**config.mk**
```make
export PLATFORM = asap7
export DESIGN_NAME = percept_frame_tx
export DESIGN_NICKNAME = d
export VERILOG_FILES = /design/src/rtl/percept_pkg.sv /design/src/rtl/percept_bit_timer.sv /design/src/rtl/percept_frame_tx.sv
export SDC_FILE = /design/constraint.sdc
export NUM_CORES = 1
export LEC_CHECK = 0
export BUFFER_PORTS_ARGS = -buffer_cell BUFx2_ASAP7_75t_R
export CAP_MARGIN = 20
export CORE_MARGIN = 1
export CORE_UTILIZATION = 63
export CORNER = BC
export DETAILED_ROUTE_END_ITERATION = 7
export GPL_TIMING_DRIVEN = 0
export PLACE_DENSITY = 0.92
export RECOVER_POWER = 100
export SLEW_MARGIN = 10
export SYNTH_ARGS = -nofsm -noshare
export SYNTH_HDL_FRONTEND = slang
export SYNTH_HIERARCHICAL = 1
export SYNTH_MINIMUM_KEEP_SIZE = 0
export SYNTH_SLANG_ARGS = --single-unit
```
**constraint.sdc**
```tcl
# times in ps, capacitances in fF
create_clock -name clk -period 765 [get_ports clk]
set_input_delay 0 -clock clk [delete_from_list [all_inputs] [get_ports clk]]
set_output_delay 0 -clock clk [all_outputs]
set_load 1 [all_outputs]
```
**src/rtl/percept_pkg.sv**
```systemverilog
// Shared constants, opcodes and FSM state type for the percept link.
// FRAME_BITS includes the parity bit when PERCEPT_TX_PARITY_EN is defined.
package percept_pkg;

    localparam int ADDR_W_DEF = 8;
    localparam int OP_W_DEF   = 3;
    localparam int DATA_W_DEF = 62;

`ifdef PERCEPT_TX_PARITY_EN
    localparam int FRAME_BITS = 1 + ADDR_W_DEF + OP_W_DEF + DATA_W_DEF + 1;
`else
    localparam int FRAME_BITS = 1 + ADDR_W_DEF + OP_W_DEF + DATA_W_DEF;
`endif

    localparam logic [2:0] OP_NOP    = 3'h0;
    localparam logic [2:0] OP_READ   = 3'h1;
    localparam logic [2:0] OP_PING   = 3'h2;
    localparam logic [2:0] OP_ACK    = 3'h3;
    localparam logic [2:0] OP_WRITE  = 3'h4;
    localparam logic [2:0] OP_BCAST  = 3'h5;

    typedef enum logic [2:0] {
        IDLE,
        START,
        SHIFT,
        PARITY,
        GAP
    } tx_state_e;

endpackage

```
**src/rtl/percept_bit_timer.sv**
```systemverilog
// Bit-period timer: tick marks the final clock of each BIT_CYCLES-long bit while run is high.
// tick_pre flags that the next clock will be a tick, letting the caller register pulses early.
module percept_bit_timer #(
    parameter int BIT_CYCLES = 1
) (
    input  logic clk,
    input  logic Rst,
    input  logic run,
    output logic tick,
    output logic tick_pre
);

    localparam int               CNT_W    = $clog2(BIT_CYCLES) + 1;
    localparam logic [CNT_W-1:0] CNT_LAST = CNT_W'(BIT_CYCLES - 1);

    logic [CNT_W-1:0] cnt_q;

    always_ff @(posedge clk or posedge Rst) begin
        if (Rst) begin
            cnt_q <= '0;
        end else if (!run || cnt_q == CNT_LAST) begin
            cnt_q <= '0;
        end else begin
            cnt_q <= cnt_q + CNT_W'(1);
        end
    end

    assign tick = run && (cnt_q == CNT_LAST);

    generate
        if (BIT_CYCLES == 1) begin : g_single
            // Every running clock is a bit boundary, so the next one is too.
            assign tick_pre = run;
        end else begin : g_multi
            assign tick_pre = run && (cnt_q == CNT_W'(BIT_CYCLES - 2));
        end
    endgenerate

endmodule

```
**src/rtl/percept_frame_tx.sv**
```systemverilog
// Percept link frame transmitter: start bit, {addr,op,data} MSB-first, then an idle-high gap.
// Defining PERCEPT_TX_PARITY_EN appends an even-parity bit after the payload.
module percept_frame_tx
    import percept_pkg::*;
#(
    parameter int ADDR_W     = ADDR_W_DEF,
    parameter int OP_W       = OP_W_DEF,
    parameter int DATA_W     = DATA_W_DEF,
    parameter int BIT_CYCLES = 1,
    parameter int GAP_BITS   = 2
) (
    input  logic              clk,
    input  logic              Rst,
    input  logic              in_valid,
    output logic              in_ready,
    input  logic [ADDR_W-1:0] in_addr,
    input  logic [OP_W-1:0]   in_op,
    input  logic [DATA_W-1:0] in_data,
    output logic              tx,
    output logic              busy,
    output logic              done
);

    localparam int PB      = ADDR_W + OP_W + DATA_W;
    localparam int LAST    = PB - 1;
    localparam int CNT_MAX = (PB > GAP_BITS) ? PB : GAP_BITS;
    localparam int CNT_W   = $clog2(CNT_MAX) + 1;

    localparam logic [CNT_W-1:0] LAST_C     = CNT_W'(LAST);
    localparam logic [CNT_W-1:0] LAST_M1_C  = CNT_W'(LAST - 1);
    localparam logic [CNT_W-1:0] GAP_LAST_C = CNT_W'(GAP_BITS - 1);
    localparam logic [CNT_W-1:0] GAP_M2_C   = CNT_W'(GAP_BITS - 2);

    tx_state_e        state_q;
    logic [PB-1:0]    shreg_q;
    logic [PB-1:0]    shreg_shift;
    logic [CNT_W-1:0] bit_q;
    logic             tx_q;
    logic             in_ready_q;
    logic             busy_q;
    logic             done_q;
    logic             done_d;
`ifdef PERCEPT_TX_PARITY_EN
    logic             parity_q;
`endif

    logic run;
    logic tick;
    logic tick_pre;
    logic accept;
    logic fin_next;
    logic adv_fin;

    assign run         = (state_q != IDLE);
    assign accept      = in_valid && in_ready_q;
    assign shreg_shift = shreg_q << 1;
    // fin_next: the next clock is the final clock of the current bit.
    // adv_fin: a bit boundary is now and the following bit is a single clock long.
    assign fin_next    = tick_pre && !tick;
    assign adv_fin     = tick && tick_pre;

    percept_bit_timer #(
        .BIT_CYCLES(BIT_CYCLES)
    ) u_timer (
        .clk     (clk),
        .Rst     (Rst),
        .run     (run),
        .tick    (tick),
        .tick_pre(tick_pre)
    );

    // done is registered, so it is raised one clock ahead of the bit it marks.
    always_comb begin
        done_d = 1'b0;
`ifdef PERCEPT_TX_PARITY_EN
        if (state_q == PARITY && fin_next) begin
            done_d = 1'b1;
        end
        if (state_q == SHIFT && bit_q == LAST_C && adv_fin) begin
            done_d = 1'b1;
        end
`else
        if (state_q == SHIFT && bit_q == LAST_C && fin_next) begin
            done_d = 1'b1;
        end
        if (state_q == SHIFT && bit_q == LAST_M1_C && adv_fin) begin
            done_d = 1'b1;
        end
`endif
    end

    always_ff @(posedge clk or posedge Rst) begin
        if (Rst) begin
            state_q    <= IDLE;
            shreg_q    <= '0;
            bit_q      <= '0;
            tx_q       <= 1'b1;
            in_ready_q <= 1'b1;
            busy_q     <= 1'b0;
            done_q     <= 1'b0;
`ifdef PERCEPT_TX_PARITY_EN
            parity_q   <= 1'b0;
`endif
        end else begin
            done_q <= done_d;
            if (accept) begin
                state_q    <= START;
                shreg_q    <= {in_addr, in_op, in_data};
                bit_q      <= '0;
                tx_q       <= 1'b0;
                in_ready_q <= 1'b0;
                busy_q     <= 1'b1;
`ifdef PERCEPT_TX_PARITY_EN
                parity_q   <= ^{in_addr, in_op, in_data};
`endif
            end else begin
                case (state_q)
                    IDLE: begin
                    end
                    START: begin
                        if (tick) begin
                            state_q <= SHIFT;
                            tx_q    <= shreg_q[PB-1];
                        end
                    end
                    SHIFT: begin
                        if (tick) begin
                            if (bit_q == LAST_C) begin
                                bit_q <= '0;
`ifdef PERCEPT_TX_PARITY_EN
                                state_q <= PARITY;
                                tx_q    <= parity_q;
`else
                                state_q    <= GAP;
                                tx_q       <= 1'b1;
                                in_ready_q <= adv_fin && (GAP_BITS == 1);
`endif
                            end else begin
                                shreg_q <= shreg_shift;
                                tx_q    <= shreg_shift[PB-1];
                                bit_q   <= bit_q + CNT_W'(1);
                            end
                        end
                    end
`ifdef PERCEPT_TX_PARITY_EN
                    PARITY: begin
                        if (tick) begin
                            state_q    <= GAP;
                            tx_q       <= 1'b1;
                            bit_q      <= '0;
                            in_ready_q <= adv_fin && (GAP_BITS == 1);
                        end
                    end
`endif
                    GAP: begin
                        // Ready opens on the last gap clock so a waiting command starts
                        // exactly GAP_BITS bit times after the frame.
                        if (tick) begin
                            if (bit_q == GAP_LAST_C) begin
                                state_q    <= IDLE;
                                busy_q     <= 1'b0;
                                bit_q      <= '0;
                                in_ready_q <= 1'b1;
                            end else begin
                                bit_q      <= bit_q + CNT_W'(1);
                                in_ready_q <= adv_fin && (bit_q == GAP_M2_C);
                            end
                        end else if (fin_next && bit_q == GAP_LAST_C) begin
                            in_ready_q <= 1'b1;
                        end
                    end
                    default: begin
                        state_q    <= IDLE;
                        tx_q       <= 1'b1;
                        busy_q     <= 1'b0;
                        in_ready_q <= 1'b1;
                        bit_q      <= '0;
                    end
                endcase
            end
        end
    end

    assign tx       = tx_q;
    assign in_ready = in_ready_q;
    assign busy     = busy_q;
    assign done     = done_q;

endmodule

```
**asap7_excerpts/config.mk**
```make
# From asap7/config.mk (excerpt)
# The design's config.mk overrides what is set with ?=.
export DONT_USE_CELLS          = *x1p*_ASAP7* *xp*_ASAP7*
export DONT_USE_CELLS          += SDF* ICG*
export IO_PLACER_H             ?= M4
export IO_PLACER_V             ?= M5
export PLACE_DENSITY ?= 0.60
export MIN_ROUTING_LAYER       ?= M2
export MIN_CLK_ROUTING_LAYER   ?= M4
export MAX_ROUTING_LAYER       ?= M7
```
**asap7_excerpts/tech.lef**
```lef
# From asap7/lef/asap7_tech_1x_201209.lef (excerpt)
LAYER M2
  TYPE ROUTING ;
  DIRECTION HORIZONTAL ;
  WIDTH 0.018 ;
  PITCH 0.045 0.036 ;
END M2
LAYER M3
  TYPE ROUTING ;
  DIRECTION VERTICAL ;
  PITCH 0.036 ;
  WIDTH 0.018 ;
END M3
LAYER M4
  TYPE ROUTING ;
  DIRECTION HORIZONTAL ;
  PITCH 0.048 ;
  WIDTH 0.024 ;
END M4
LAYER M5
  TYPE ROUTING ;
  DIRECTION VERTICAL ;
  PITCH 0.048 ;
  WIDTH 0.024 ;
END M5
LAYER M6
  TYPE ROUTING ;
  DIRECTION HORIZONTAL ;
  PITCH 0.064 ;
  WIDTH 0.032 ;
END M6
LAYER M7
  TYPE ROUTING ;
  DIRECTION VERTICAL ;
  PITCH 0.064 ;
  WIDTH 0.032 ;
  TYPE ROUTING ;
  DIRECTION VERTICAL ;
END M7
# From asap7/lef/asap7sc7p5t_28_R_1x_220121a.lef (excerpt)
SITE asap7sc7p5t
  CLASS CORE ;
  SIZE 0.054 BY 0.270 ;
END asap7sc7p5t
```
**asap7_excerpts/setRC.tcl**
```tcl
# From asap7/setRC.tcl (excerpt)
# kohm/um and fF/um, for estimates until the routed wires are extracted.
set_layer_rc -layer M2 -resistance 4.62311E-02 -capacitance 1.84542E-01
set_layer_rc -layer M3 -resistance 3.63251E-02 -capacitance 1.53955E-01
set_layer_rc -layer M4 -resistance 2.03083E-02 -capacitance 1.89434E-01
set_layer_rc -layer M5 -resistance 1.93005E-02 -capacitance 1.71593E-01
set_layer_rc -layer M6 -resistance 1.18619E-02 -capacitance 1.76146E-01
set_layer_rc -layer M7 -resistance 1.25311E-02 -capacitance 1.47030E-01
set_wire_rc -signal -resistance 3.23151E-02 -capacitance 1.73323E-01
set_wire_rc -clock -resistance 5.13971E-02 -capacitance 1.44549E-01
```
**asap7_excerpts/cells.lib**
```liberty
/* Excerpt of the cell library that the flow read, with its values unchanged. It holds, for a
   selection of cell families, the type with the most total area after synthesis of the first run.
   Some cells of the worst setup path after synthesis of the first run are included. Delay tables
   are given for some arcs of that path. Where several tables fit an arc's edges, the slowest sets
   its delay; tables that set no delay on this path are left out. Units and nominal conditions, the
   same in each file, are given once. Other cells, attributes and tables are omitted. */
/* asap7/lib/NLDM/asap7sc7p5t_AO_RVT_FF_nldm_211120.lib.gz */
library (asap7sc7p5t_AO_RVT_FF_nldm_211120) {
  delay_model : table_lookup;
  capacitive_load_unit (1,ff);
  leakage_power_unit : "1pW";
  time_unit : "1ps";
  voltage_unit : "1V";
  nom_temperature : 0;
  nom_voltage : 0.77;
  operating_conditions (PVT_0P77V_0C) {
    process : 1;
    temperature : 0;
    voltage : 0.77;
  }
  cell (AOI21x1_ASAP7_75t_R) {
    area : 0.11664;
    leakage_power () {
      value : 80.7926;
    }
    pin (Y) {
      direction : output;
      function : "(!A1 * !B) + (!A2 * !B)";
    }
    pin (A1) {
      direction : input;
      capacitance : 1.23979;
    }
    pin (A2) {
      direction : input;
      capacitance : 1.08977;
    }
    pin (B) {
      direction : input;
      capacitance : 1.24162;
    }
  }
}
/* asap7/lib/NLDM/asap7sc7p5t_OA_RVT_FF_nldm_211120.lib.gz */
library (asap7sc7p5t_OA_RVT_FF_nldm_211120) {
  lu_table_template (delay_template_7x7_x1) {
    variable_1 : input_net_transition;
    variable_2 : total_output_net_capacitance;
  }
  cell (OA211x2_ASAP7_75t_R) {
    area : 0.11664;
    leakage_power () {
      value : 109.87;
    }
    pin (Y) {
      direction : output;
      function : "(A1 * B * C) + (A2 * B * C)";
    }
    pin (A1) {
      direction : input;
      capacitance : 0.541166;
    }
    pin (A2) {
      direction : input;
      capacitance : 0.570419;
    }
    pin (B) {
      direction : input;
      capacitance : 0.437017;
    }
    pin (C) {
      direction : input;
      capacitance : 0.447261;
    }
  }
  cell (OAI22x1_ASAP7_75t_R) {
    area : 0.1458;
    pin (Y) {
      direction : output;
      function : "(!A1 * !A2) + (!B1 * !B2)";
      timing () {
        related_pin : "B1";
        timing_sense : negative_unate;
        timing_type : combinational;
        when : "(A1 * !A2 * !B2)";
        cell_fall (delay_template_7x7_x1) {
          index_1 ("5, 10, 20, 40, 80, 160, 320");
          index_2 ("0.72, 1.44, 2.88, 5.76, 11.52, 23.04, 46.08");
          values ( \
            "7.47174, 8.94624, 11.8601, 17.6394, 29.1255, 52.0381, 97.8716", \
            "8.48095, 9.97192, 12.9081, 18.6677, 30.1556, 53.1165, 98.9349", \
            "10.0124, 11.6986, 14.8424, 20.7056, 32.1841, 55.15, 100.997", \
            "12.1922, 14.174, 17.8559, 24.3908, 36.2996, 59.2779, 104.903", \
            "14.8489, 17.4748, 21.9549, 29.8162, 43.4295, 67.378, 113.186", \
            "17.8819, 21.2531, 27.2686, 37.2791, 53.8069, 81.3138, 129.277", \
            "20.5839, 25.2241, 33.0636, 46.0633, 67.5575, 101.316, 156.404" \
          );
        }
      }
    }
    pin (A1) {
      direction : input;
      capacitance : 1.19764;
    }
    pin (A2) {
      direction : input;
      capacitance : 1.33519;
    }
    pin (B1) {
      direction : input;
      capacitance : 1.10439;
    }
    pin (B2) {
      direction : input;
      capacitance : 1.24926;
    }
  }
}
/* asap7/lib/NLDM/asap7sc7p5t_SIMPLE_RVT_FF_nldm_211120.lib.gz */
library (asap7sc7p5t_SIMPLE_RVT_FF_nldm_250407) {
  lu_table_template (delay_template_7x7) {
    variable_1 : input_net_transition;
    variable_2 : total_output_net_capacitance;
  }
  cell (OR3x1_ASAP7_75t_R) {
    area : 0.08748;
    pin (Y) {
      direction : output;
      function : "(A) + (B) + (C)";
      timing () {
        related_pin : "C";
        timing_sense : positive_unate;
        timing_type : combinational;
        cell_fall (delay_template_7x7) {
          index_1 ("5, 10, 20, 40, 80, 160, 320");
          index_2 ("0.72, 1.44, 2.88, 5.76, 11.52, 23.04, 46.08");
          values ( \
            "19.7481, 22.3152, 26.5745, 33.9556, 47.627, 74.3527, 127.546", \
            "20.6325, 23.1986, 27.4568, 34.8433, 48.5186, 75.2448, 128.466", \
            "22.3352, 24.8895, 29.1497, 36.5426, 50.231, 76.9363, 130.167", \
            "24.8863, 27.5249, 31.9081, 39.4055, 53.1461, 79.8719, 133.097", \
            "28.8688, 31.6153, 36.1276, 43.787, 57.6517, 84.5071, 137.781", \
            "35.5537, 38.5003, 43.2339, 51.0964, 65.1403, 92.0723, 145.468", \
            "46.9844, 50.262, 55.4162, 63.687, 78.1133, 105.19, 158.615" \
          );
        }
      }
    }
    pin (A) {
      direction : input;
      capacitance : 0.653695;
    }
    pin (B) {
      direction : input;
      capacitance : 0.613187;
    }
    pin (C) {
      direction : input;
      capacitance : 0.646268;
    }
  }
}
/* asap7/lib/NLDM/asap7sc7p5t_SEQ_RVT_FF_nldm_220123.lib */
library (asap7sc7p5t_SEQ_RVT_FF_nldm_220123) {
  lu_table_template (delay_template_7x7) {
    variable_1 : input_net_transition;
    variable_2 : total_output_net_capacitance;
  }
  cell (DFFASRHQNx1_ASAP7_75t_R) {
    area : 0.37908;
    leakage_power () {
      value : 190.671;
    }
    pin (QN) {
      direction : output;
      function : "IQN";
      timing () {
        related_pin : "CLK";
        timing_sense : non_unate;
        timing_type : rising_edge;
        cell_rise (delay_template_7x7) {
          index_1 ("5, 10, 20, 40, 80, 160, 320");
          index_2 ("0.72, 1.44, 2.88, 5.76, 11.52, 23.04, 46.08");
          values ( \
            "36.9439, 40.4758, 46.3054, 55.9834, 72.4464, 103.23, 163.707", \
            "38.459, 42.001, 47.8334, 57.5094, 74.0094, 104.727, 165.441", \
            "41.1668, 44.7092, 50.5411, 60.2201, 76.7139, 107.432, 168.159", \
            "45.1073, 48.6359, 54.4694, 64.1477, 80.6348, 111.372, 172.001", \
            "50.24, 53.786, 59.6159, 69.2883, 85.7843, 116.456, 177.253", \
            "56.9003, 60.432, 66.263, 75.9417, 92.3965, 123.158, 183.723", \
            "64.9872, 68.507, 74.3301, 83.9773, 100.474, 131.281, 191.669" \
          );
        }
      }
    }
    pin (CLK) {
      direction : input;
      capacitance : 0.503152;
    }
    pin (D) {
      direction : input;
      capacitance : 0.623429;
    }
    pin (RESETN) {
      direction : input;
      capacitance : 0.802909;
    }
    pin (SETN) {
      direction : input;
      capacitance : 1.16446;
    }
    ff (IQN,IQNN) {
      clear : "!SETN";
      clocked_on : "CLK";
      next_state : "!D";
      preset : "!RESETN";
    }
  }
}
```
Yosys cells after proc, flatten, opt, wreduce, memory -nomap -nowiden

Cells that the tools add are included.

Bits in registers: 89
Input bits: 76
Output and inout port bits: 4
Word-level logic and storage cells: 91

Add/subtract/negate cells: 2
Eq/ne operators: 17
Mux-type cells: 36
Bitwise logic cells: 1
Reductions and logical operators: 27

Operators with widths:

| kind                                                | count |
|---|---|
| two-way mux 73 bit                                  | 4 |
| two-way mux 8 bit                                   | 5 |
| case mux 8 bit (3 select lines)                     | 1 |
| two-way mux 3 bit                                   | 6 |
| equality test 8 x 7 -> 1 bit, second input constant | 2 |
| two-way mux 1 bit                                   | 16 |
| != test 3 bit, second input constant                | 4 |
| case mux 3 bit (4 select lines)                     | 1 |
| AND reduction 3 bit                                 | 4 |
| logical AND 1 bit                                   | 10 |
| adder 8 x 1 -> 8 bit, second input constant         | 1 |
| equality test 8 x 1 -> 1 bit, second input constant | 1 |
| zero test 8 bit                                     | 1 |
| != test 2 x 1 -> 1 bit, second input constant       | 3 |
| case mux 1 bit (3 select lines)                     | 2 |
| AND reduction 6 bit                                 | 1 |
| != test 2 bit, second input constant                | 2 |
| != test 4 bit, second input constant                | 1 |
| AND reduction 4 bit                                 | 1 |
| nonzero test 2 bit                                  | 2 |
| OR reduction 2 bit                                  | 2 |
| equality test 3 x 1 -> 1 bit, second input constant | 1 |
| equality test 3 x 2 -> 1 bit, second input constant | 1 |
| equality test 3 bit, second input constant          | 1 |
| 9 further kinds                                     | 10 |

Depth between registers and ports, before layout

Gate-level depths: netlist of the first run.

Depth after elaboration: 9
Gate-level depth with buffers: 10
Mapped depth without buffers: 7

By module

The synthesis of the first run kept the hierarchy.

Modules (own cells, without submodules):

| module            | instances | cells each | area an instance (um^2) | sequential area each (um^2) |
|---|---|---|---|---|
| percept_frame_tx  | 1         | 553        | 78.907                  | 33.359 |
| percept_bit_timer | 1         | 2          | 0.219                   | 0.000 |

Worst setup path after synthesis of the first run

OpenSTA, ideal clock, no wires.

Path kind: register to register
From: register state_q[2]
To: register bit_q[7]
Library setup time: 5.7 ps
Arrival: 249.6 ps
Data required time: 759.3 ps
Slack: 509.8 ps
Cell stages (with the launch flop): 11
Buffers on the path: 3
Period minus slack after synthesis: 255.2 ps
Cell sequence: DFFASRHQNx1 -> BUFx2 -> AND3x1 -> INVx1 -> BUFx6f -> BUFx2 -> INVx1 -> OAI22x1 -> OR3x1 -> OA211x2 -> OR3x1

Longest elaborated chain between the ends: 4
Elaborated cells between the ends (all ways): 13
Classes of those cells: eq/ne (6); mux (2); reduce/logical (5)

RTL lines:

| item                                     | RTL line                | text |
|---|---|---|
| start: declaration                       | percept_frame_tx.sv:34  | `tx_state_e state_q;` |
| start signal: assignment                 | percept_frame_tx.sv:94  | `state_q <= IDLE;` |
| start signal: assignment                 | percept_frame_tx.sv:107 | `state_q <= START;` |
| start signal: assignment                 | percept_frame_tx.sv:122 | `state_q <= SHIFT;` |
| nonzero test 3 bit (*)                   | percept_frame_tx.sv:54  | `assign run = (state_q != IDLE);` |
| via run                                  | percept_frame_tx.sv:47  | `logic run;` |
| logical AND 1 bit (*)                    | percept_bit_timer.sv:28 | `assign tick = run && (cnt_q == CNT_LAST);` |
| via tick                                 | percept_frame_tx.sv:48  | `logic tick;` |
| != test 3 bit (no source line)           | --                      |  |
| AND reduction 3 bit (no source line) (*) | --                      |  |
| end signal: assignment                   | percept_frame_tx.sv:141 | `bit_q <= bit_q + CNT_W'(1);` |
| end signal: assignment                   | percept_frame_tx.sv:165 | `bit_q <= bit_q + CNT_W'(1);` |
| end: declaration                         | percept_frame_tx.sv:37  | `logic [CNT_W-1:0] bit_q;` |

Mark *: on every way through the listed nets, which the timed path passes. The rest lies on a longest branch.
A chain may end at the register's enable or synchronous reset.

Final worst setup path of the first run

From: register state_q[2]
To: register shreg_q[1]

Longest elaborated chain between the ends: 4
Elaborated cells between the ends (all ways): 6
Classes of those cells: eq/ne (1); reduce/logical (5)

RTL lines:

| item                                 | RTL line                | text |
|---|---|---|
| nonzero test 3 bit                   | percept_frame_tx.sv:54  |  |
| via run                              | percept_frame_tx.sv:47  |  |
| logical AND 1 bit                    | percept_bit_timer.sv:28 |  |
| via tick                             | percept_frame_tx.sv:48  |  |
| nonzero test 2 bit (no source line)  | --                      |  |
| AND reduction 3 bit (no source line) | --                      |  |
| end signal: assignment               | percept_frame_tx.sv:108 | `shreg_q <= {in_addr, in_op, in_data};` |
| end signal: assignment               | percept_frame_tx.sv:139 | `shreg_q <= shreg_shift;` |
| end: declaration                     | percept_frame_tx.sv:35  | `logic [PB-1:0] shreg_q;` |

The timed path passes the listed nets, and every way through them passes these cells.

Use of the excerpt's cells after synthesis of the first run

Instances and area:

| cell             | count | area of all instances (um^2) |
|---|---|---|
| DFFASRHQNx1      | 88    | 33.359 |
| OA211x2          | 79    | 9.215 |
| AOI21x1          | 72    | 8.398 |
| OR3x1            | 10    | 0.875 |
| OAI22x1          | 2     | 0.292 |
| other types (27) | 304   | 26.988 |
| total            | 555   | 79.126 |

Worst setup path after synthesis of the first run, arc by arc

OpenSTA, ideal clock, no wires.

Path kind: register to register
Clock arrival at the launching flip-flop: 0.0 ps

Arc by arc:

| cell        | arc       | edges        | input transition (ps) | fanout | load (fF) | arc delay (ps) |
|---|---|---|---|---|---|---|
| DFFASRHQNx1 | CLK -> QN | rise -> rise | 0.0                   | 4      | 2.42      | 42.9 |
| BUFx2       | A -> Y    | rise -> rise | 24.6                  | 10     | 8.17      | 27.6 |
| AND3x1      | A -> Y    | rise -> rise | 27.3                  | 1      | 0.68      | 21.0 |
| INVx1       | A -> Y    | rise -> fall | 9.3                   | 2      | 1.91      | 8.8 |
| BUFx6f      | A -> Y    | fall -> fall | 11.6                  | 1      | 0.58      | 12.5 |
| BUFx2       | A -> Y    | fall -> fall | 3.9                   | 8      | 5.21      | 18.3 |
| INVx1       | A -> Y    | fall -> rise | 16.0                  | 6      | 4.09      | 17.9 |
| OAI22x1     | B1 -> Y   | rise -> fall | 27.2                  | 2      | 2.01      | 13.9 |
| OR3x1       | B -> Y    | fall -> fall | 19.0                  | 6      | 4.62      | 33.5 |
| OA211x2     | C -> Y    | fall -> fall | 27.1                  | 1      | 0.65      | 32.9 |
| OR3x1       | C -> Y    | fall -> fall | 9.3                   | 1      | 0.62      | 20.2 |

Arrival: 249.6 ps
Data required time: 759.3 ps
Slack: 509.8 ps

==> results.yml, run 1 <==
detailed_routing:
  m3WireLength_mm: 1.02
  dr.pass1.iters: 4
  routed.top_layer: "M5"
  drc: 0
  m4WireLength_um: 233
  wl_m2_um: 592
  ant_nets: 0
  routed_via_density: 7.24
  wire_per_inst_um: 1.97
  routed_wl_mm: 1.91
  drt_iter0_drc: 189
  via_count: 7030
synthesis:
  avgSynthCellArea_um2: 0.143
  synth-seq-cells: 88
  synthArstFlopShare: 1.00
  synth_top_area_share: 0.422
  synthFlopType: "DFFASRHQNx1"
  yosys.area.top_type: "DFFASRHQNx1"
  syn_inst: 555
  synth_cell_type_count: 32
  yosys_warnings: 33
  netlist_area_um2: 79.1
  synth_area_leaders: "DFFASRHQNx1 42%, OA211x2 12%, AOI21x1 11%, AO21x1 9.0%, NAND2x1 8.4%"
  yosysSeqAreaShare: 0.422
layout:
  stdcell_area_um2: 103
  final_common_cell: "BUFx2"
  diodes: 0
  fin_nets: 962
  layout_common_cells: "282 x BUFx2, 88 x DFFASRHQNx1, 88 x TIEHIx1"
  area_growth_pct: 30.2
  drive_gt1_frac: 0.459
  n_fill_cell: 460
  instances_no_fill: 971
global_routing:
  grt_pass1_wl_mm: 3.11
  grt_max_degree: 35
  grt_overflow_total: 0
  grt_usage: 0.133
  grt_pass1_vias: 6608
critical_path:
  crit_slowest_cell: "DFFASRHQNx1"
  start_kind: "register"
  end_kind: "register"
  cp_data_arrival_time_ps: 349
  crit_chain: "BUFx2 -> AND3x1 -> INVx1 -> BUFx4 -> BUFx2 -> OA211x2 -> BUFx2 -> NOR2x1 -> BUFx2 -> OA21x2"
  cpPeakStageDelay_ps: 50
  crit_type: "reg2reg"
  cpMostUsedCell: "BUFx2"
  crit_required_ps: 800
  critPathTopFamily: "buffers and inverters"
  crit_fanout: 10
  cp_num_buf_inv: 6
run:
  max_cap_violations: 0
floorplan:
  design.core.area_um2: 124
  io_pins: 80
  die_width_um: 13.2
  dieArea_um2: 174
  dieHeight_um: 13.2
  initial_core_util: 0.639
  num_rows: 41
power_and_ir_drop:
  power.internal_uw: 599
  vdd_drop_max_mv: 5.48
  p_clk_frac: 0.102
  comb_power_share: 0.557
  p_leak_uw: 0.0537
  p_sw_frac: 0.409
  p_per_area_nw_per_um2: 9820
  power_frac_seq: 0.341
  switchingPower_uw: 414
timing:
  hold_viol_final: 0
  drv_slew: 0
  slew_headroom: 0.635
  fin_skew_ps: 2.78
  fmax_ghz: 3.19
  setup_viol_count_final: 0
  min_period_ps: 314
  rsz0062_at_grt: "no"
  worstMarginPinSlew_ps: 117
  setup_tns_ps: 0
  fin_crit_sh: 0.410
placement:
  routabilityCongestion: 0.530
  dpl.hpwl_mm: 1.16
  dp_cells: 805
  portBuffers: 79
  placed_area_um2: 91.7
cts:
  cts-buffers-inserted: 9
  cts_root_buf: "BUFx4"
  clk_pin_slew_ps: 19
  clockBufferDepth: 2
  htreeDepth: 3
  clock-sinks: 88
  cts_tree: "built"
  cts_setup_buffers: 0
  cts.repair.resized: 0
  cts_hold_buffers: 151
  insertion_delay_ps: 47
worst_hold_path:
  min_path_type: "in2reg"
run_status:
  outcome: "complete, no violations"
## sequential cells by signal, indices dropped and copies added (netlist names)
register  count
state_q       3
tx            1
done          1
in_ready      1
shreg_q      73
busy          1
bit_q         8
## worst reg2reg max path: stages, from the launching register on
cell and delay (ps):
DFFASRHQNx1 50, BUFx2 30, AND3x1 24, INVx1 8, BUFx4 18, BUFx2 21
OA211x2 29, BUFx2 25, NOR2x1 35, BUFx2 38, OA21x2 24
## stage by stage
stage | power (uW) | utilization | hold WS, ps | worst slack, ps
after floorplan | 835 | - | 5.37 | 510
after global placement | 892 | 0.736 | 17.7 | 465
after detailed placement | 903 | 0.741 | 18.3 | 491
after CTS | 1020 | 0.843 | 0.0667 | 488
after global routing | 1040 | 0.833 | 0.981 | 445
final | 1010 | 0.833 | 2.43 | 451
## power by group through the flow
stage               clock (uW)  sequential (uW)  combinational, uW
floorplan                    0              342                494
global placement             0              347                545
detailed placement           0              347                556
CTS                        103              342                575
global route               109              348                583
finish                     103              345                564
## worst paths after layout
path / startpoint / end / slack (ps) / depth (start not counted)
min in group asynchronous: Rst / shreg_q[7] / 17 / 6
hold reg to reg: shreg_q[12] / shreg_q[12] / 40 / 1
hold / removal: in_data[15] / shreg_q[15] / 2 / 6
setup reg to reg: state_q[2] / shreg_q[1] / 451 / 10
max in group asynchronous: Rst / shreg_q[43] / 645 / 7
setup / recovery: state_q[2] / shreg_q[1] / 451 / 10
## synthesized netlist by cell type (all sizes together), types with 3 or more instances
cell type,n
OA21,12
OR4,4
AND2,7
AO21,81
AND3,8
NOR2,9
AND4,8
INV,25
OR3,10
DFFASRHQN,88
OR2,3
BUF,55
AOI21,72
NAND2,76
OA211,79
AO221,4
## layout make-up
| class | count | area (um^2) | area share |
|---|---|---|---|
| tap | 82 | 2.39 | 0.0232 |
| timing repair buffer | 233 | 17.0 | 0.165 |
| sequential | 88 | 33.4 | 0.324 |
| buffer | 55 | 4.21 | 0.0409 |
| multi-input combinational | 386 | 39.6 | 0.384 |
| clock buffer | 14 | 1.55 | 0.0150 |
| inverter | 25 | 1.14 | 0.0110 |
| tie | 88 | 3.85 | 0.0374 |
## layer usage
layer	up-vias	track usage
M3	688	0.286
M2	3707	0.301
M7	-	0
M6	0	0
M4	73	0.0240
M1	2562	-
M5	0	0.0394
## cells by family (layout without fill, tap and decap cells)
family,count (synthesis),after routing,share of synthesized area
flops,88,88,0.422
simple gates,129,129,0.148
buf+inv,80,327,0.0770
compound gates,257,257,0.353
other cells,1,88,0.000553
Note: power is estimated with default switching activity, not from simulation.
==> run 2: changes to the inputs <==
--- a/config.mk
+++ b/config.mk
@@ -8,11 +8,11 @@
 export BUFFER_PORTS_ARGS = -buffer_cell BUFx2_ASAP7_75t_R
 export CAP_MARGIN = 20
 export CORE_MARGIN = 1
-export CORE_UTILIZATION = 63
+export CORE_UTILIZATION = 53
 export CORNER = BC
 export DETAILED_ROUTE_END_ITERATION = 7
 export GPL_TIMING_DRIVEN = 0
-export PLACE_DENSITY = 0.92
+export PLACE_DENSITY = 0.83
 export RECOVER_POWER = 100
 export SLEW_MARGIN = 10
 export SYNTH_ARGS = -nofsm -noshare
==> constraint.sdc (replaced) <==
# times in ps, capacitances in fF
create_clock -name clk -period 285 [get_ports clk]
set_input_delay 0 -clock clk [delete_from_list [all_inputs] [get_ports clk]]
set_output_delay 0 -clock clk [all_outputs]
set_load 1 [all_outputs]
==> run 2 against run 1 <==
Routed wire length fell by 6.3%. Critical path depth did not move. Count of clock-buffer cells in the layout rose by 1. Clock skew rose by 0.40 ps. Combinational power rose to 2.7 times the previous value. Total power rose to 2.7 times the previous value. Register-to-register slack got worse by 440 ps. Clock power rose to 3.1 times the previous value. Largest cell class unchanged.
==> results.yml, run 2 (synthesis results as in run 1) <==
critical_path:
  crit_required_ps: 331
  start_kind: "register"
  critPathTopFamily: "buffers and inverters"
  end_kind: "register"
  crit_chain: "BUFx2 -> AND3x1 -> INVx1 -> BUFx6f -> BUFx2 -> INVx1 -> OAI22x1 -> OR3x2 -> OA211x2 -> OR3x1"
  cpPeakStageDelay_ps: 51
  crit_type: "reg2reg"
  cp_data_arrival_time_ps: 323
  cp_num_buf_inv: 5
  crit_slowest_cell: "DFFASRHQNx1"
  crit_fanout: 10
layout:
  instances_no_fill: 984
  layout_common_cells: "286 x BUFx2, 88 x DFFASRHQNx1, 88 x TIEHIx1"
  drive_gt1_frac: 0.465
  n_fill_cell: 658
  final_common_cell: "BUFx2"
  fin_nets: 967
  regMostFlops: "shreg_q"
  area_growth_pct: 32.3
  reg.largest.list: "shreg_q x73, bit_q x8, state_q x3"
  largest_register_ffs: 73
  diodes: 0
power_and_ir_drop:
  total_power_uw: 2780
  vdd_drop_max_mv: 7.84
  p_per_area_nw_per_um2: 26600
  p_leak_uw: 0.0553
timing:
  setup_tns_ps: 0
  drv_slew: 0
  setup_viol_count_final: 0
  whs_ps: 2.90
  worstMarginPinSlew_ps: 120
  fin_ws_ps: 8.41
  fmax_ghz: 3.62
  hold_viol_final: 0
  rsz0062_at_grt: "no"
  min_period_ps: 277
  fin_skew_ps: 3.18
  fin_crit_sh: 0.971
  slew_headroom: 0.624
placement:
  dp_cells: 811
  portBuffers: 79
  dp_slack_ps: 8.38
  dpl.hpwl_mm: 1.18
  routabilityCongestion: 0.543
run_status:
  outcome: "complete, no violations"
global_routing:
  grt_max_degree: 38
  grt_pass1_wl_mm: 3.01
  grt_usage: 0.114
  grt_pass1_vias: 6427
  grt_overflow_total: 0
floorplan:
  dieHeight_um: 14.2
  design.core.area_um2: 144
  die_width_um: 14.2
  num_rows: 44
  io_pins: 80
  dieArea_um2: 202
  initial_core_util: 0.548
cts:
  insertion_delay_ps: 48
  cts_tree: "built"
  cts_root_buf: "BUFx4"
  clockBufferDepth: 2
  cts-buffers-inserted: 9
  htreeDepth: 3
  clock-sinks: 88
  cts_setup_buffers: 0
  clk_pin_slew_ps: 19
detailed_routing:
  via_count: 6910
  drt_iter0_drc: 222
  ant_nets: 0
  dr.pass1.iters: 4
  wire_per_inst_um: 1.82
  routed_via_density: 7.02
  drc: 0
  routed_wl_mm: 1.79
run:
  max_cap_violations: 0
worst_hold_path:
  min_path_type: "in2reg"
[run 2: cell types whose count changed in the layout (fill, tap and decap cells not counted), sizes merged]
cell and delta:
BUF +6, INV +1
[run 2: timing repair]
action | 4_1_cts | 5_1_grt
hold buffers | 154 | 3
resized for setup | 0 | 1
setup endpoints to repair | 0 | 1
hold endpoints to repair | 94 | 3
[run 2: power breakdown]
part	total, uW	switching [uW]	leakage [uW]	internal (uW)
sequential	920	154	0.0106	766
clock	317	156	0.00155	161
combinational	1550	791	0.0431	754
total	2780	1100	0.0553	1680
[run 2: through the flow]
step | cell area, um^2 | util
floorplan | 82.9 | -
global placement | 91.3 | 0.632
finish | 105 | 0.725
global route | 105 | 0.725
CTS | 105 | 0.728
detailed placement | 91.9 | 0.637
[run 2: path summary, 6_finish.rpt]
kind	from	endpoint	slack, ps	cells past startpoint
max in group asynchronous	Rst	in_ready	170	8
worst max register to register	state_q[2]	bit_q[7]	8	10
worst min register to register	shreg_q[30]	shreg_q[30]	39	1
worst min-delay path	in_data[59]	shreg_q[59]	3	6
worst max-delay path	state_q[2]	bit_q[7]	8	10
min in group asynchronous	Rst	tx	14	7
[run 2: area by class of cell]
cell class              count  area, um^2  area share
clock buffers              15        1.84      0.0176
inverters                  25        1.14      0.0109
clock inverters             1      0.0729    0.000696
well taps                  88        2.57      0.0245
tie cells                  88        3.85      0.0368
flip-flops and latches     88        33.4       0.319
repair buffers            238        17.4       0.166
multi-input cells         386        39.6       0.379
plain buffers              55        4.86      0.0464
[run 2: worst reg2reg max path, delay by kind of cell, from the launching register on]
| family | cells | stage delay (ps) |
|---|---|---|
| and+or+nand+nor | 3 | 81 |
| AOI/OAI and AO/OA | 2 | 49 |
| DFF | 1 | 51 |
| buffers and inverters | 5 | 95 |
[run 2: layer usage]
layer / GRT usage / wire length (um)
M2: 0.266 / 604
M6: 0 / 0
M3: 0.231 / 924
M5: 0.0330 / 59
M7: 0 / 0
M4: 0.0257 / 202
==> run 3: changes to the inputs <==
--- a/config.mk
+++ b/config.mk
@@ -8,11 +8,11 @@
 export BUFFER_PORTS_ARGS = -buffer_cell BUFx2_ASAP7_75t_R
 export CAP_MARGIN = 20
 export CORE_MARGIN = 1
-export CORE_UTILIZATION = 53
+export CORE_UTILIZATION = 35
 export CORNER = BC
 export DETAILED_ROUTE_END_ITERATION = 7
 export GPL_TIMING_DRIVEN = 0
-export PLACE_DENSITY = 0.83
+export PLACE_DENSITY = 0.62
 export RECOVER_POWER = 100
 export SLEW_MARGIN = 10
 export SYNTH_ARGS = -nofsm -noshare
==> run 3 against run 2 <==
Register-to-register slack about the same. Routed wire length up 3.6%. Count of clock-buffer cells in the layout down 2. Clock power down 3%. Worst hold slack worse by 1.2 ps. Total power up 1.4%. Via count down 1.8%. Critical endpoint unchanged. Largest power group unchanged. Highest routed layer unchanged.
==> results.yml, run 3 (synthesis results as in run 1) <==
run_status:
  outcome: "complete, no violations"
cts:
  cts_tree: "built"
  clockBufferDepth: 2
  cts-buffers-inserted: 9
  insertion_delay_ps: 50
  clock-sinks: 88
  clk_pin_slew_ps: 20
  htreeDepth: 3
  cts_root_buf: "BUFx4"
detailed_routing:
  ant_nets: 0
  wire_per_inst_um: 1.79
  drt_iter0_drc: 134
  routed_via_density: 6.56
  routed_wl_mm: 1.85
  drc: 0
  via_count: 6788
  dr.pass1.iters: 4
layout:
  layout_common_cells: "303 x BUFx2, 88 x DFFASRHQNx1, 88 x TIEHIx1"
  largest_register_ffs: 73
  regMostFlops: "shreg_q"
  final_common_cell: "BUFx2"
  instances_no_fill: 1035
  reg.largest.list: "shreg_q x73, bit_q x8, state_q x3"
  fin_nets: 996
  diodes: 0
  area_growth_pct: 35.9
  drive_gt1_frac: 0.482
floorplan:
  die_width_um: 17.0
  initial_core_util: 0.356
  io_pins: 80
  dieArea_um2: 290
  num_rows: 55
  dieHeight_um: 17.0
  design.core.area_um2: 222
critical_path:
  end_kind: "register"
  cp_data_arrival_time_ps: 321
  start_kind: "register"
  crit_required_ps: 330
  crit_type: "reg2reg"
  crit_fanout: 10
placement:
  dp_cells: 833
  routabilityCongestion: 0.571
  portBuffers: 79
  dpl.hpwl_mm: 1.28
timing:
  worstMarginPinSlew_ps: 128
  fmax_ghz: 3.63
  rsz0062_at_grt: "no"
  fin_crit_sh: 0.968
  fin_skew_ps: 3.39
  hold_viol_final: 0
  whs_ps: 1.66
  drv_slew: 0
  setup_viol_count_final: 0
  slew_headroom: 0.600
  min_period_ps: 276
global_routing:
  grt_max_degree: 36
  grt_pass1_vias: 6500
  grt_usage: 0.0794
  grt_pass1_wl_mm: 3.02
  grt_overflow_total: 0
worst_hold_path:
  min_path_type: "in2reg"
power_and_ir_drop:
  p_per_area_nw_per_um2: 26200
  vdd_drop_max_mv: 6.65
  p_leak_uw: 0.0576
run:
  max_cap_violations: 0
==> run 3: cell count changes in the layout (fill, tap and decap cells not counted), sizes merged <==
cell	before	now
INV	26	28
BUF	308	335
==> run 3: metal layers <==
layer	vias up	global-route usage	routed length (um)
M1	2632	-	-
M2	3752	0.188	731
M3	358	0.161	929
M4	46	0.0231	152
M5	0	0.0166	41
M6	0	0	0
M7	-	0	0
==> run 3: through the flow <==
step / total power (uW) / area (um^2) / setup slack (ps) / util / setup TNS (ps)
after floorplan: 2240 / 82.9 / 29.8 / - / 0
after global placement: 2410 / 91.9 / -25.8 / 0.414 / -42.9
after detailed placement: 2440 / 92.6 / 7.69 / 0.417 / 0
after CTS: 2800 / 107 / 3.62 / 0.481 / 0
after global routing: 2920 / 108 / 0.687 / 0.484 / 0
final: 2820 / 108 / 9.20 / 0.484 / 0
==> run 3: final timing paths <==
| check | to | startpoint | depth (start not counted) | slack, ps |
|---|---|---|---|---|
| max | bit_q[7] | state_q[2] | 10 | 9 |
| min | shreg_q[62] | in_op[0] | 6 | 2 |
| max reg2reg | bit_q[7] | state_q[2] | 10 | 9 |
| min reg2reg | shreg_q[48] | shreg_q[48] | 1 | 39 |
| max in group asynchronous | tx | Rst | 8 | 166 |
| min in group asynchronous | in_ready | Rst | 7 | 15 |
==> run 3: critical path, cell delays in order, from the launching register on <==
cell,delay [ps]
DFFASRHQNx1,50
BUFx2,30
AND3x1,23
INVx1,9
BUFx6f,13
BUFx2,20
INVx1,22
OAI22x1,15
OR3x2,35
OA211x2,31
OR3x1,21
==> run 3: power by group <==
part | internal, uW | switching [uW]
Clock | 139 | 167
Combinational | 797 | 801
Sequential | 766 | 151
Total | 1700 | 1120
==> run 3: what timing repair did <==
item | CTS | global route
setup buffers | 0 | 5
endpoints found under the setup margin | 0 | 3
hold endpoints to repair | 103 | 9
gates resized for setup | 0 | 1
hold buffers | 171 | 10
==> run 3: final cells by class <==
| type | count | area [um^2] |
|---|---|---|
| Clock buffer | 13 | 1.53 |
| Sequential cell | 88 | 33.4 |
| Clock inverter | 3 | 0.277 |
| Tap cell | 110 | 3.21 |
| Timing Repair Buffer | 267 | 19.6 |
| Fill cell | 1131 | 115 |
| Tie cell | 88 | 3.85 |
| Buffer | 55 | 4.94 |
| Multi-Input combinational cell | 386 | 39.6 |
| Inverter | 25 | 1.14 |
